File: src/rtl/seg7_scan_driver.sv
// seg7_scan_driver
//   Converts a 14-bit binary word to 4-digit BCD with a sequential
//   double-dabble engine (16 cycles per conversion) and time-multiplexes
//   the result onto a 4-digit common-anode seven-segment display.
//
// Ports:
//   clk        system clock, rising edge
//   rst_n      synchronous active-low reset
//   value      binary value to display (0..16383)
//   seg        segment cathodes, active-low, seg[0]=a .. seg[6]=g
//   dp         decimal point, active-low, always off
//   an         digit anodes, active-low, an[0]=ones .. an[3]=thousands
//   bcd        last converted BCD, [3:0]=ones .. [15:12]=thousands
//   ovf        last converted value exceeded 9999
//   conv_done  one-cycle pulse coinciding with a bcd/ovf update
module seg7_scan_driver #(
    parameter int unsigned REFRESH_DIV   = 100000,
    parameter bit          BLANK_LEADING = 1'b1
) (
    input  logic        clk,
    input  logic        rst_n,
    input  logic [13:0] value,
    output logic [6:0]  seg,
    output logic        dp,
    output logic [3:0]  an,
    output logic [15:0] bcd,
    output logic        ovf,
    output logic        conv_done
);

    localparam int unsigned CW = (REFRESH_DIV > 1) ? $clog2(REFRESH_DIV) : 1;
    localparam logic [CW-1:0] CNT_MAX = CW'(REFRESH_DIV - 1);

    typedef enum logic [1:0] {
        IDLE,
        SHIFT,
        DONE
    } state_t;

    // ------------------------------------------------------------------
    // Converter
    // ------------------------------------------------------------------
    state_t      state, state_nxt;
    logic [13:0] shreg, shreg_nxt;
    logic [15:0] acc, acc_nxt, acc_adj;
    logic [3:0]  iter, iter_nxt;
    logic        flag, flag_nxt;
    logic [15:0] bcd_nxt;
    logic        ovf_nxt;
    logic        done_nxt;

    always_ff @(posedge clk) begin
        if (!rst_n) begin
            state     <= IDLE;
            shreg     <= '0;
            acc       <= '0;
            iter      <= '0;
            flag      <= 1'b0;
            bcd       <= '0;
            ovf       <= 1'b0;
            conv_done <= 1'b0;
        end else begin
            state     <= state_nxt;
            shreg     <= shreg_nxt;
            acc       <= acc_nxt;
            iter      <= iter_nxt;
            flag      <= flag_nxt;
            bcd       <= bcd_nxt;
            ovf       <= ovf_nxt;
            conv_done <= done_nxt;
        end
    end

    // Add-3 correction on every nibble that would overflow after doubling.
    always_comb begin
        acc_adj = acc;
        for (int unsigned k = 0; k < 4; k++) begin
            if (acc[4*k +: 4] >= 4'd5)
                acc_adj[4*k +: 4] = acc[4*k +: 4] + 4'd3;
        end
    end

    always_comb begin
        state_nxt = state;
        shreg_nxt = shreg;
        acc_nxt   = acc;
        iter_nxt  = iter;
        flag_nxt  = flag;
        bcd_nxt   = bcd;
        ovf_nxt   = ovf;
        done_nxt  = 1'b0;
        case (state)
            IDLE: begin
                shreg_nxt = value;
                acc_nxt   = '0;
                iter_nxt  = '0;
                flag_nxt  = (value > 14'd9999);
                state_nxt = SHIFT;
            end
            SHIFT: begin
                acc_nxt   = {acc_adj[14:0], shreg[13]};
                shreg_nxt = {shreg[12:0], 1'b0};
                if (iter == 4'd13)
                    state_nxt = DONE;
                else
                    iter_nxt = iter + 4'd1;
            end
            DONE: begin
                // Above 9999 the fifth digit is lost, so saturate instead.
                bcd_nxt   = flag ? 16'h9999 : acc;
                ovf_nxt   = flag;
                done_nxt  = 1'b1;
                state_nxt = IDLE;
            end
            default: state_nxt = IDLE;
        endcase
    end

    // ------------------------------------------------------------------
    // Display scan
    // ------------------------------------------------------------------
    logic [CW-1:0] rcnt;
    logic [1:0]    idx;

    always_ff @(posedge clk) begin
        if (!rst_n) begin
            rcnt <= '0;
            idx  <= '0;
        end else if (rcnt == CNT_MAX) begin
            rcnt <= '0;
            idx  <= idx + 2'd1;
        end else begin
            rcnt <= rcnt + CW'(1);
        end
    end

    function automatic logic [6:0] seg_decode(input logic [3:0] d);
        logic [6:0] s;
        case (d)
            4'd0:    s = 7'b1000000;
            4'd1:    s = 7'b1111001;
            4'd2:    s = 7'b0100100;
            4'd3:    s = 7'b0110000;
            4'd4:    s = 7'b0011001;
            4'd5:    s = 7'b0010010;
            4'd6:    s = 7'b0000010;
            4'd7:    s = 7'b1111000;
            4'd8:    s = 7'b0000000;
            4'd9:    s = 7'b0010000;
            default: s = 7'h7F;
        endcase
        return s;
    endfunction

    logic [3:0] digit;
    logic       blank;
    logic [6:0] seg_nxt;

    // A digit is blanked when it and every more-significant digit are zero;
    // the ones digit always shows so that zero reads as "0".
    always_comb begin
        digit = bcd[{idx, 2'b00} +: 4];
        blank = 1'b0;
        case (idx)
            2'd1:    blank = (bcd[15:4]  == 12'd0);
            2'd2:    blank = (bcd[15:8]  == 8'd0);
            2'd3:    blank = (bcd[15:12] == 4'd0);
            default: blank = 1'b0;
        endcase
        if (ovf)
            seg_nxt = 7'b0111111;
        else if (BLANK_LEADING && blank)
            seg_nxt = 7'h7F;
        else
            seg_nxt = seg_decode(digit);
    end

    always_ff @(posedge clk) begin
        if (!rst_n) begin
            an  <= 4'b1111;
            seg <= 7'h7F;
        end else begin
            an  <= ~(4'b0001 << idx);
            seg <= seg_nxt;
        end
    end

    assign dp = 1'b1;

endmodule

File: config.mk
export PLATFORM = ihp-sg13g2
export DESIGN_NAME = seg7_scan_driver
export DESIGN_NICKNAME = d
export VERILOG_FILES = /design/src/rtl/seg7_scan_driver.sv
export SDC_FILE = /design/constraint.sdc
export NUM_CORES = 1
export LEC_CHECK = 0
export BUFFER_PORTS_ARGS = -buffer_cell sg13g2_buf_2
export CAP_MARGIN = 10
export CORE_ASPECT_RATIO = 0.7
export CORE_UTILIZATION = 55
export DETAILED_ROUTE_END_ITERATION = 8
export MAX_ROUTING_LAYER = Metal4
export PLACE_DENSITY_LB_ADDON = 0.25
export SLEW_MARGIN = 25
export SYNTH_ARGS = -nofsm -noshare
export SYNTH_HDL_FRONTEND = slang
export SYNTH_SLANG_ARGS = --single-unit
File: constraint.sdc
create_clock -name clk -period 1.41 [get_ports clk]
set_input_delay 0.2115 -clock clk [delete_from_list [all_inputs] [get_ports clk]]
set_output_delay 0.2115 -clock clk [all_outputs]
set_load 0.03 [all_outputs]
## Word level (Yosys, flattened, before mapping)

Memories as Yosys holds them, arrays and structs flattened.
Index checks and enable logic that the tools add are counted.

| cells by class | value |
|---|---|
| mux-type cells | 15 |
| $add $sub $neg | 7 |
| bitwise operators | 2 |
| shift operators | 2 |
| $lt $le $gt $ge | 5 |
| reduce and logical (&&, ||, !) cells | 8 |
| equal/unequal tests | 9 |

Operator list:

| kind | number |
|---|---|
| case mux 16 bit (2 select lines) | 1 |
| case mux 14 bit (2 select lines) | 1 |
| adder 17 x 1 -> 17 bit (second input constant) | 1 |
| == test 17 bit (second input constant) | 1 |
| >= comparator 4 x 3 -> 1 bit (second input constant) | 4 |
| two-way mux 16 bit | 1 |
| two-way mux 4 bit | 4 |
| indexed part select 16 x 5 -> 4 bit | 1 |
| greater-than comparator 14 bit (second input constant) | 1 |
| two-way mux 7 bit | 2 |
| adder 4 x 2 -> 4 bit (second input constant) | 3 |
| logical NOT 12 bit | 1 |
| logical NOT 8 bit | 1 |
| case mux 4 bit (2 select lines) | 1 |
| == test 2 bit (second input constant) | 3 |
| adder 4 x 1 -> 4 bit (second input constant) | 1 |
| == test 2 x 1 -> 1 bit (second input constant) | 2 |
| == test 4 bit (second input constant) | 1 |
| logical NOT 4 bit | 1 |
| inequality test 2 bit (second input constant) | 2 |
| inverter 4 bit | 1 |
| case mux 2 bit (2 select lines) | 1 |
| << shifter 1 x 2 -> 4 bit (first input constant) | 1 |
| adder 3 x 2 -> 3 bit (second input constant) | 1 |
| 11 further kinds | 11 |

| storage, ports and cells | value |
|---|---|
| flip-flop bits (word level) | 85 |
| bits of input ports | 16 |
| ROM bits | 112 |
| memories kept | 1 |
| word-level logic and storage cells | 62 |
| output and inout bits | 30 |

Memory list:

| name | depth | width | read ports | clocked after Yosys merged registers in | write ports | line | RTL |
|---|---|---|---|---|---|---|---|
| (no name shown) | 16 | 7 | 1 | 0 | 0 | 139 | `case (d)` |

## Longest topological paths before layout

Gate-level depths: netlist of run 1.

| depth | value |
|---|---|
| depth in word-level cells | 4 |
| gate-level depth with buffers | 8 |
| depth with buffers taken out | 5 |

## Worst setup path before layout of run 1

Ideal clock, no wire load.

| timing | value |
|---|---|
| path kind | reg-to-reg |
| start | register idx[0] |
| end | register seg[6] |
| library setup time | 0.118 ns |
| buffers on the path | 2 |
| setup slack | 0.297 ns |
| data arrival time | 0.995 ns |
| cell stages (with the launch flop) | 8 |
| data required time | 1.292 ns |
| period minus slack after synthesis | 1.113 ns |
| path through | dfrbpq_1 mux4_1 buf_4 or2_1 buf_2 xnor2_1 a21oi_1 nand2b_1 |

| between the ends | value |
|---|---|
| word-level cells in the longest chain between the ends | 4 |
| elaborated cells on any way between the ends | 8 |
| classes of those cells | 3 x eq/ne; 1 x shift; 3 x mux; 1 x memory |

Ends and longest elaborated chain:

| item | line | RTL |
|---|---|---|
| start, declared | 123 | `logic [1:0] idx;` |
| start signal, assigned | 131 | `idx <= idx + 2'd1;` |
| indexed part select 16 x 5 -> 4 bit, or another cell as far along | 162 | `digit = bcd[{idx, 2'b00} +: 4];` |
| memory read (16 x 7 bit) or case mux 1 bit (3 select lines) (tied branches) | -- |  |
| two-way mux 7 bit (*) | 172 | `else if (BLANK_LEADING && blank)` |
| two-way mux 7 bit (*) | 170 | `if (ovf)` |
| end signal, assigned | 184 | `seg <= seg_nxt;` |
| end, declared | 23 | `output logic [6:0] seg,` |

Mark *: on every way between the ends. The rest lies on a longest branch, timed or not.
A chain may end at the register's enable or synchronous reset.

## Worst setup path after layout of run 1

| timing | value |
|---|---|
| start | register rcnt[0] |
| end | register rcnt[12] |

| between the ends | value |
|---|---|
| word-level cells in the longest chain between the ends | 2 |
| elaborated cells on any way between the ends | 3 |
| classes of those cells | 1 x add/sub; 1 x eq/ne; 1 x reduce/logical |

Ends and longest elaborated chain:

| item | line | RTL |
|---|---|---|
| start, declared | 122 | `logic [CW-1:0] rcnt;` |
| start signal, assigned | 133 | `rcnt <= rcnt + CW'(1);` |
| branches (longest 2 deep; another with adder 17 x 1 -> 17 bit) | -- |  |

Parallel ways; which one is timed is not known.

==> metrics.yaml, run 1 <==
outcome:
  run_status: "complete, but fails checks"
  violations: "max-fanout violations"
global_routing:
  antenna_found_initial: 0
  grt_max_degree: 17
  grt_overflow: 0
  grt_use_total_pct: 10.7
  grt_pass1_vias: 3542
  grt_pass1_wl_um: 21500
logic_synthesis:
  avgSynthCellArea_um2: 16.8
  ys_top_cells_by_area: "dfrbpq_1 52%, nor2_1 6.6%, nor3_1 4.9%"
  yosys_warnings: 1
  seq_area_frac_synth_pct: 52.1
  synth_area_um2: 7990
  synth_top_area_cell: "dfrbpq_1"
  ys.flop_type: "dfrbpq_1"
  syn_inst: 477
  yosys.area.top_type_share_pct: 52.1
  synth.distinct_cells: 31
  synthMostInstantiatedCell: "dfrbpq_1"
  ys_ff_latch: 85
  synth_common_cells: "85 x dfrbpq_1, 73 x nor2_1, 43 x nor3_1"
cts:
  clockRootBuffer: "buf_8"
  clkLatencyLatePin_ns: 0.30
  clk_pin_slew_worst_paths_ns: 0.03
  numCtsBuffers: 17
  htreeDepth: 4
  cts_sinks: 85
  cts_setup_buffers: 0
  cts_buffer_depth: 2
  cts_tree: "done"
  cts_hold_buf: 0
  cts_resized: 0
floorplanning:
  num_rows: 26
  ioPinCount: 46
  fp.dieArea_um2: 24300
  n_tap_cell: 0
  fp.coreArea_um2: 14100
  die_h_um: 136
  start_util_pct: 56.7
  die_x_um: 179
worst_hold_path:
  hp-class: "in -> reg"
sta:
  holdWs_ns: 0.124
  slew_headroom_pct: 89.7
  worst_pin_slew_ns: 0.258
  setup_tns_ns: 0
  hold_viol_final: 0
  finalCritPeriodShare_pct: 86.6
  fin_crit_ns: 1.22
  rsz0062_at_grt: "no"
  finalMaxSlewViolations: 0
  fin_skew_ns: 0.00887
  max_freq_ghz: 0.819
  setup_viol: 0
  timing.final.ws_setup_ns: 0.189
  drv_fanout: 1
routing:
  top_layer: "Metal4"
  routed-wl-metal4_um: 495
  routed_wl_um: 13200
  first_pass_iters: 4
  ant_nets: 0
  viasPerCell: 5.57
  metal3_length_um: 5780
  num_vias: 3537
  remaining_drc_errors: 0
  post_drt_wl_per_cell_um: 20.9
  wl_metal2_um: 6970
  drt_iter0_drc: 299
worst_setup_path:
  worstPathRequired_ns: 1.58
  cp_max_fo: 6
  max_stage_delay_ns: 0.28
  arrival_ns: 1.39
  slowest_stage: "nor4_2"
  cp-end-kind: "flop"
  critPathKind: "reg -> reg"
  cp-start-kind: "flop"
  crit_chain: "nand4_1 -> buf_1 -> nor4_2 -> nand3_1 -> xor2_1 -> nor2_2"
power:
  leakagePower_uw: 0.331
  power.total_uw: 5970
  peakVddDrop_v: 0.00646
  powerDensity_nw_per_um2: 613
placed_design:
  dp_slack_ns: 0.186
  gp_congestion: 0.606
  io_buffers: 44
  dpl.hpwl_um: 10100
cells_and_area:
  fin_nets: 642
  post-route-util_pct: 69.0
  areaGrowthSynthToFinish_pct: 21.8
  antenna_cells: 0
  drive_gt1_share_pct: 10.4
run:
  drv_cap: 0
-- worst paths after layout --
check / from / end / slack, ns / cells past startpoint
worst max register to register: rcnt[0]$_SDFF_PP0_ / rcnt[12]$_SDFF_PP0_ / 0.19 / 6
worst min-delay path: value[13] / flag$_SDFFE_PN0P_ / 0.12 / 3
worst min register to register: shreg[13]$_SDFFE_PN0P_ / acc[0]$_SDFFE_PN0P_ / 0.30 / 2
worst max-delay path: rcnt[0]$_SDFF_PP0_ / rcnt[12]$_SDFF_PP0_ / 0.19 / 6
-- critical path: cells and delay by family, from the launching register on --
kind,cells,cell delay [ns]
buffers and inverters,1,0.16
flip-flops,1,0.22
XOR/XNOR,1,0.13
AND/OR/NAND/NOR,4,0.60
-- stage by stage --
stage,cell area [µm²],std cells
6_report,9740,635
3_3_place_gp,8930,607
3_5_place_dp,8930,607
5_1_grt,9740,635
2_1_floorplan,8610,562
4_1_cts,9740,635
-- report_power, final --
group | total, µW | switching (µW) | internal, µW
logic | 172 | 110 | 62.6
clock network | 2490 | 767 | 1720
registers | 3310 | 19.3 | 3290
-- placed cells by master (no fill, tap or decap), types with 2 or more instances in the layout --
cell type / synthesis / final
nor2_2: 3 / 3
xor2_1: 11 / 11
and2_1: 8 / 8
nor3_1: 43 / 43
nor4_1: 5 / 5
a22oi_1: 19 / 19
buf_1: 25 / 43
nand4_1: 3 / 3
nand2_1: 26 / 26
tiehi: 1 / 86
inv_1: 17 / 28
nand3_1: 13 / 13
mux4_1: 4 / 4
a21oi_1: 29 / 29
nor4_2: 2 / 2
nor2_1: 73 / 73
nand2b_1: 7 / 7
buf_2: 10 / 44
a21o_1: 2 / 2
nor2b_1: 20 / 20
o21ai_1: 23 / 23
nand3b_1: 6 / 6
dfrbpq_1: 85 / 85
mux2_1: 16 / 16
or2_1: 5 / 5
xnor2_1: 11 / 11
buf_16: 0 / 16
-- cell families (layout without fill, tap and decap cells) --
| group | Yosys count | after routing | synth area share (%) |
|---|---|---|---|
| flops | 85 | 85 | 52.1 |
| buf+inv | 59 | 132 | 6.06 |
| mux | 20 | 20 | 5.54 |
| compound gates | 74 | 74 | 8.98 |
| simple gates | 216 | 216 | 23.2 |
| other cells | 1 | 86 | 0.0908 |
| xor+xnor | 22 | 22 | 4.00 |
-- flip-flops by register name (all words and copies together) (netlist names), 4 cells and up --
| signal | cells |
|---|---|
| acc | 16 |
| an | 4 |
| bcd | 16 |
| iter | 4 |
| rcnt | 17 |
| seg | 7 |
| shreg | 14 |
-- per-layer routing --
metal	track usage, %	vias up
Metal5	-	-
Metal1	-	1906
Metal4	0.0379	0
Metal2	19.9	1529
Metal3	11.7	102
-- layout make-up --
| type | count | area [µm²] |
|---|---|---|
| Timing Repair Buffer | 87 | 711 |
| Inverter | 17 | 92.5 |
| Sequential cell | 85 | 4160 |
| Clock inverter | 11 | 59.9 |
| Clock buffer | 17 | 749 |
| Tie cell | 86 | 624 |
| Multi-Input combinational cell | 332 | 3340 |
| Fill cell | 654 | 4370 |
Power figures use the tool's default switching activity.
==> inputs of run 2 (changes only) <==
--- a/config.mk
+++ b/config.mk
@@ -12,6 +12,7 @@
 export DETAILED_ROUTE_END_ITERATION = 8
 export MAX_ROUTING_LAYER = Metal4
 export PLACE_DENSITY_LB_ADDON = 0.25
+export RECOVER_POWER = 25
 export SLEW_MARGIN = 25
 export SYNTH_ARGS = -nofsm -noshare
 export SYNTH_HDL_FRONTEND = slang
==> run 2 against run 1 <==
  * The flow still finishes with violations (max-fanout violations)
  * Sequential share of layout area rose by 0.15 points
  * Setup slack barely moved
  * Utilization fell by 0.24 points
  * Clock-buffer cell count did not move
  * Fmax barely moved
  * Register-to-register slack barely moved
  * Final cell count did not move
  * Cell area fell by 0.35%
  * Combinational power barely moved
  * Global-route usage did not move
  * Critical path type unchanged
  * Highest routed layer unchanged
==> metrics.yaml, run 2 (synthesized netlist as in run 1, its figures left out) <==
outcome:
  run_status: "complete, but fails checks"
  violations: "max-fanout violations"
floorplanning:
  start_util_pct: 56.7
  fp.coreArea_um2: 14100
  die_h_um: 136
  die_x_um: 179
  ioPinCount: 46
  num_rows: 26
  n_tap_cell: 0
  fp.dieArea_um2: 24300
global_routing:
  grt_pass1_vias: 3542
  grt_pass1_wl_um: 21500
  grt_overflow: 0
  grt_use_total_pct: 10.7
  antenna_found_initial: 0
  grt_max_degree: 17
sta:
  setup_tns_ns: 0
  finalCritPeriodShare_pct: 86.6
  worst_pin_slew_ns: 0.259
  fin_crit_ns: 1.22
  fin_skew_ns: 0.0107
  slew_headroom_pct: 89.7
  rsz0062_at_grt: "no"
  hold_viol_final: 0
  max_freq_ghz: 0.819
  finalMaxSlewViolations: 0
  timing.final.ws_setup_ns: 0.189
  drv_fanout: 1
  setup_viol: 0
cts:
  cts_setup_buffers: 0
  cts_hold_buf: 0
  cts_sinks: 85
  htreeDepth: 4
  cts_resized: 0
  cts_buffer_depth: 2
  clkLatencyLatePin_ns: 0.30
  clockRootBuffer: "buf_8"
  numCtsBuffers: 17
  clk_pin_slew_worst_paths_ns: 0.03
  cts_tree: "done"
worst_setup_path:
  arrival_ns: 1.40
  cp-start-kind: "flop"
  cp-end-kind: "flop"
  critPathKind: "reg -> reg"
  cp_max_fo: 6
  worstPathRequired_ns: 1.58
placed_design:
  gp_congestion: 0.606
  dp_slack_ns: 0.186
  place_area_um2: 8930
  io_buffers: 44
  dpl.hpwl_um: 10100
  dpl.cell_count: 607
cells_and_area:
  fin_nets: 642
  largest_reg_flops: 17
  design_area_um2: 9700
  areaGrowthSynthToFinish_pct: 21.4
  top_regs: "rcnt: 17 flops, acc: 16 flops, bcd: 16 flops"
  layout_commonest_cell: "tiehi"
  drive_gt1_share_pct: 7.40
  final_cell_mix: "86 x tiehi, 85 x dfrbpq_1, 73 x nor2_1"
  instances_no_fill: 635
  max_flop_register: "rcnt"
  antenna_cells: 0
routing:
  routed-wl-metal4_um: 488
  remaining_drc_errors: 0
  post_drt_wl_per_cell_um: 20.9
  num_vias: 3501
  ant_nets: 0
  metal3_length_um: 5770
  wl_metal2_um: 6990
  routed_wl_um: 13200
  drt_iter0_drc: 342
  first_pass_iters: 4
  viasPerCell: 5.51
power:
  leakagePower_uw: 0.331
  peakVddDrop_v: 0.00646
  powerDensity_nw_per_um2: 615
  power.total_uw: 5970
run:
  drv_cap: 0
worst_hold_path:
  hp-class: "in -> reg"
## run 2: final timing paths
check	startpoint	end	slack (ns)	cells past startpoint
hold / removal	value[13]	flag$_SDFFE_PN0P_	0.12	3
setup / recovery	rcnt[0]$_SDFF_PP0_	rcnt[12]$_SDFF_PP0_	0.19	6
setup reg to reg	rcnt[0]$_SDFF_PP0_	rcnt[12]$_SDFF_PP0_	0.19	6
hold reg to reg	shreg[13]$_SDFFE_PN0P_	acc[0]$_SDFFE_PN0P_	0.30	2
## run 2: final cells by class
cell class	instances	area, µm²
inverter	17	92.5
multi-input combinational	332	3340
timing repair buffer	87	677
clock inverter	11	59.9
clock buffer	17	749
tie	86	624
fill	664	4400
sequential	85	4160
## run 2: power by group
group	switching, µW	total [µW]	internal [µW]
Sequential	19.2	3310	3290
Combinational	110	171	60.4
Clock	769	2490	1720
Total	898	5970	5070
## run 2: critical path, cell delays in order (launching register included)
cell      delay, ns
dfrbpq_1       0.22
nand4_1        0.11
buf_1          0.16
nor4_2         0.28
nand3_1        0.15
xor2_1         0.13
nor2_2         0.06
## run 2: per-layer routing
layer	track usage (%)	up-vias	share of wire (%)
Metal5	-	-	0
Metal4	0.0379	0	3.7
Metal3	11.7	109	44
Metal2	19.9	1490	53
Metal1	-	1902	-
## run 2: per-stage QoR
stage	hold WS (ns)	utilization [%]
floorplan	0.278	-
global placement	0.289	63.3
detailed placement	0.295	63.3
CTS	0.112	69.0
global route	0.127	68.8
finish	0.122	68.8
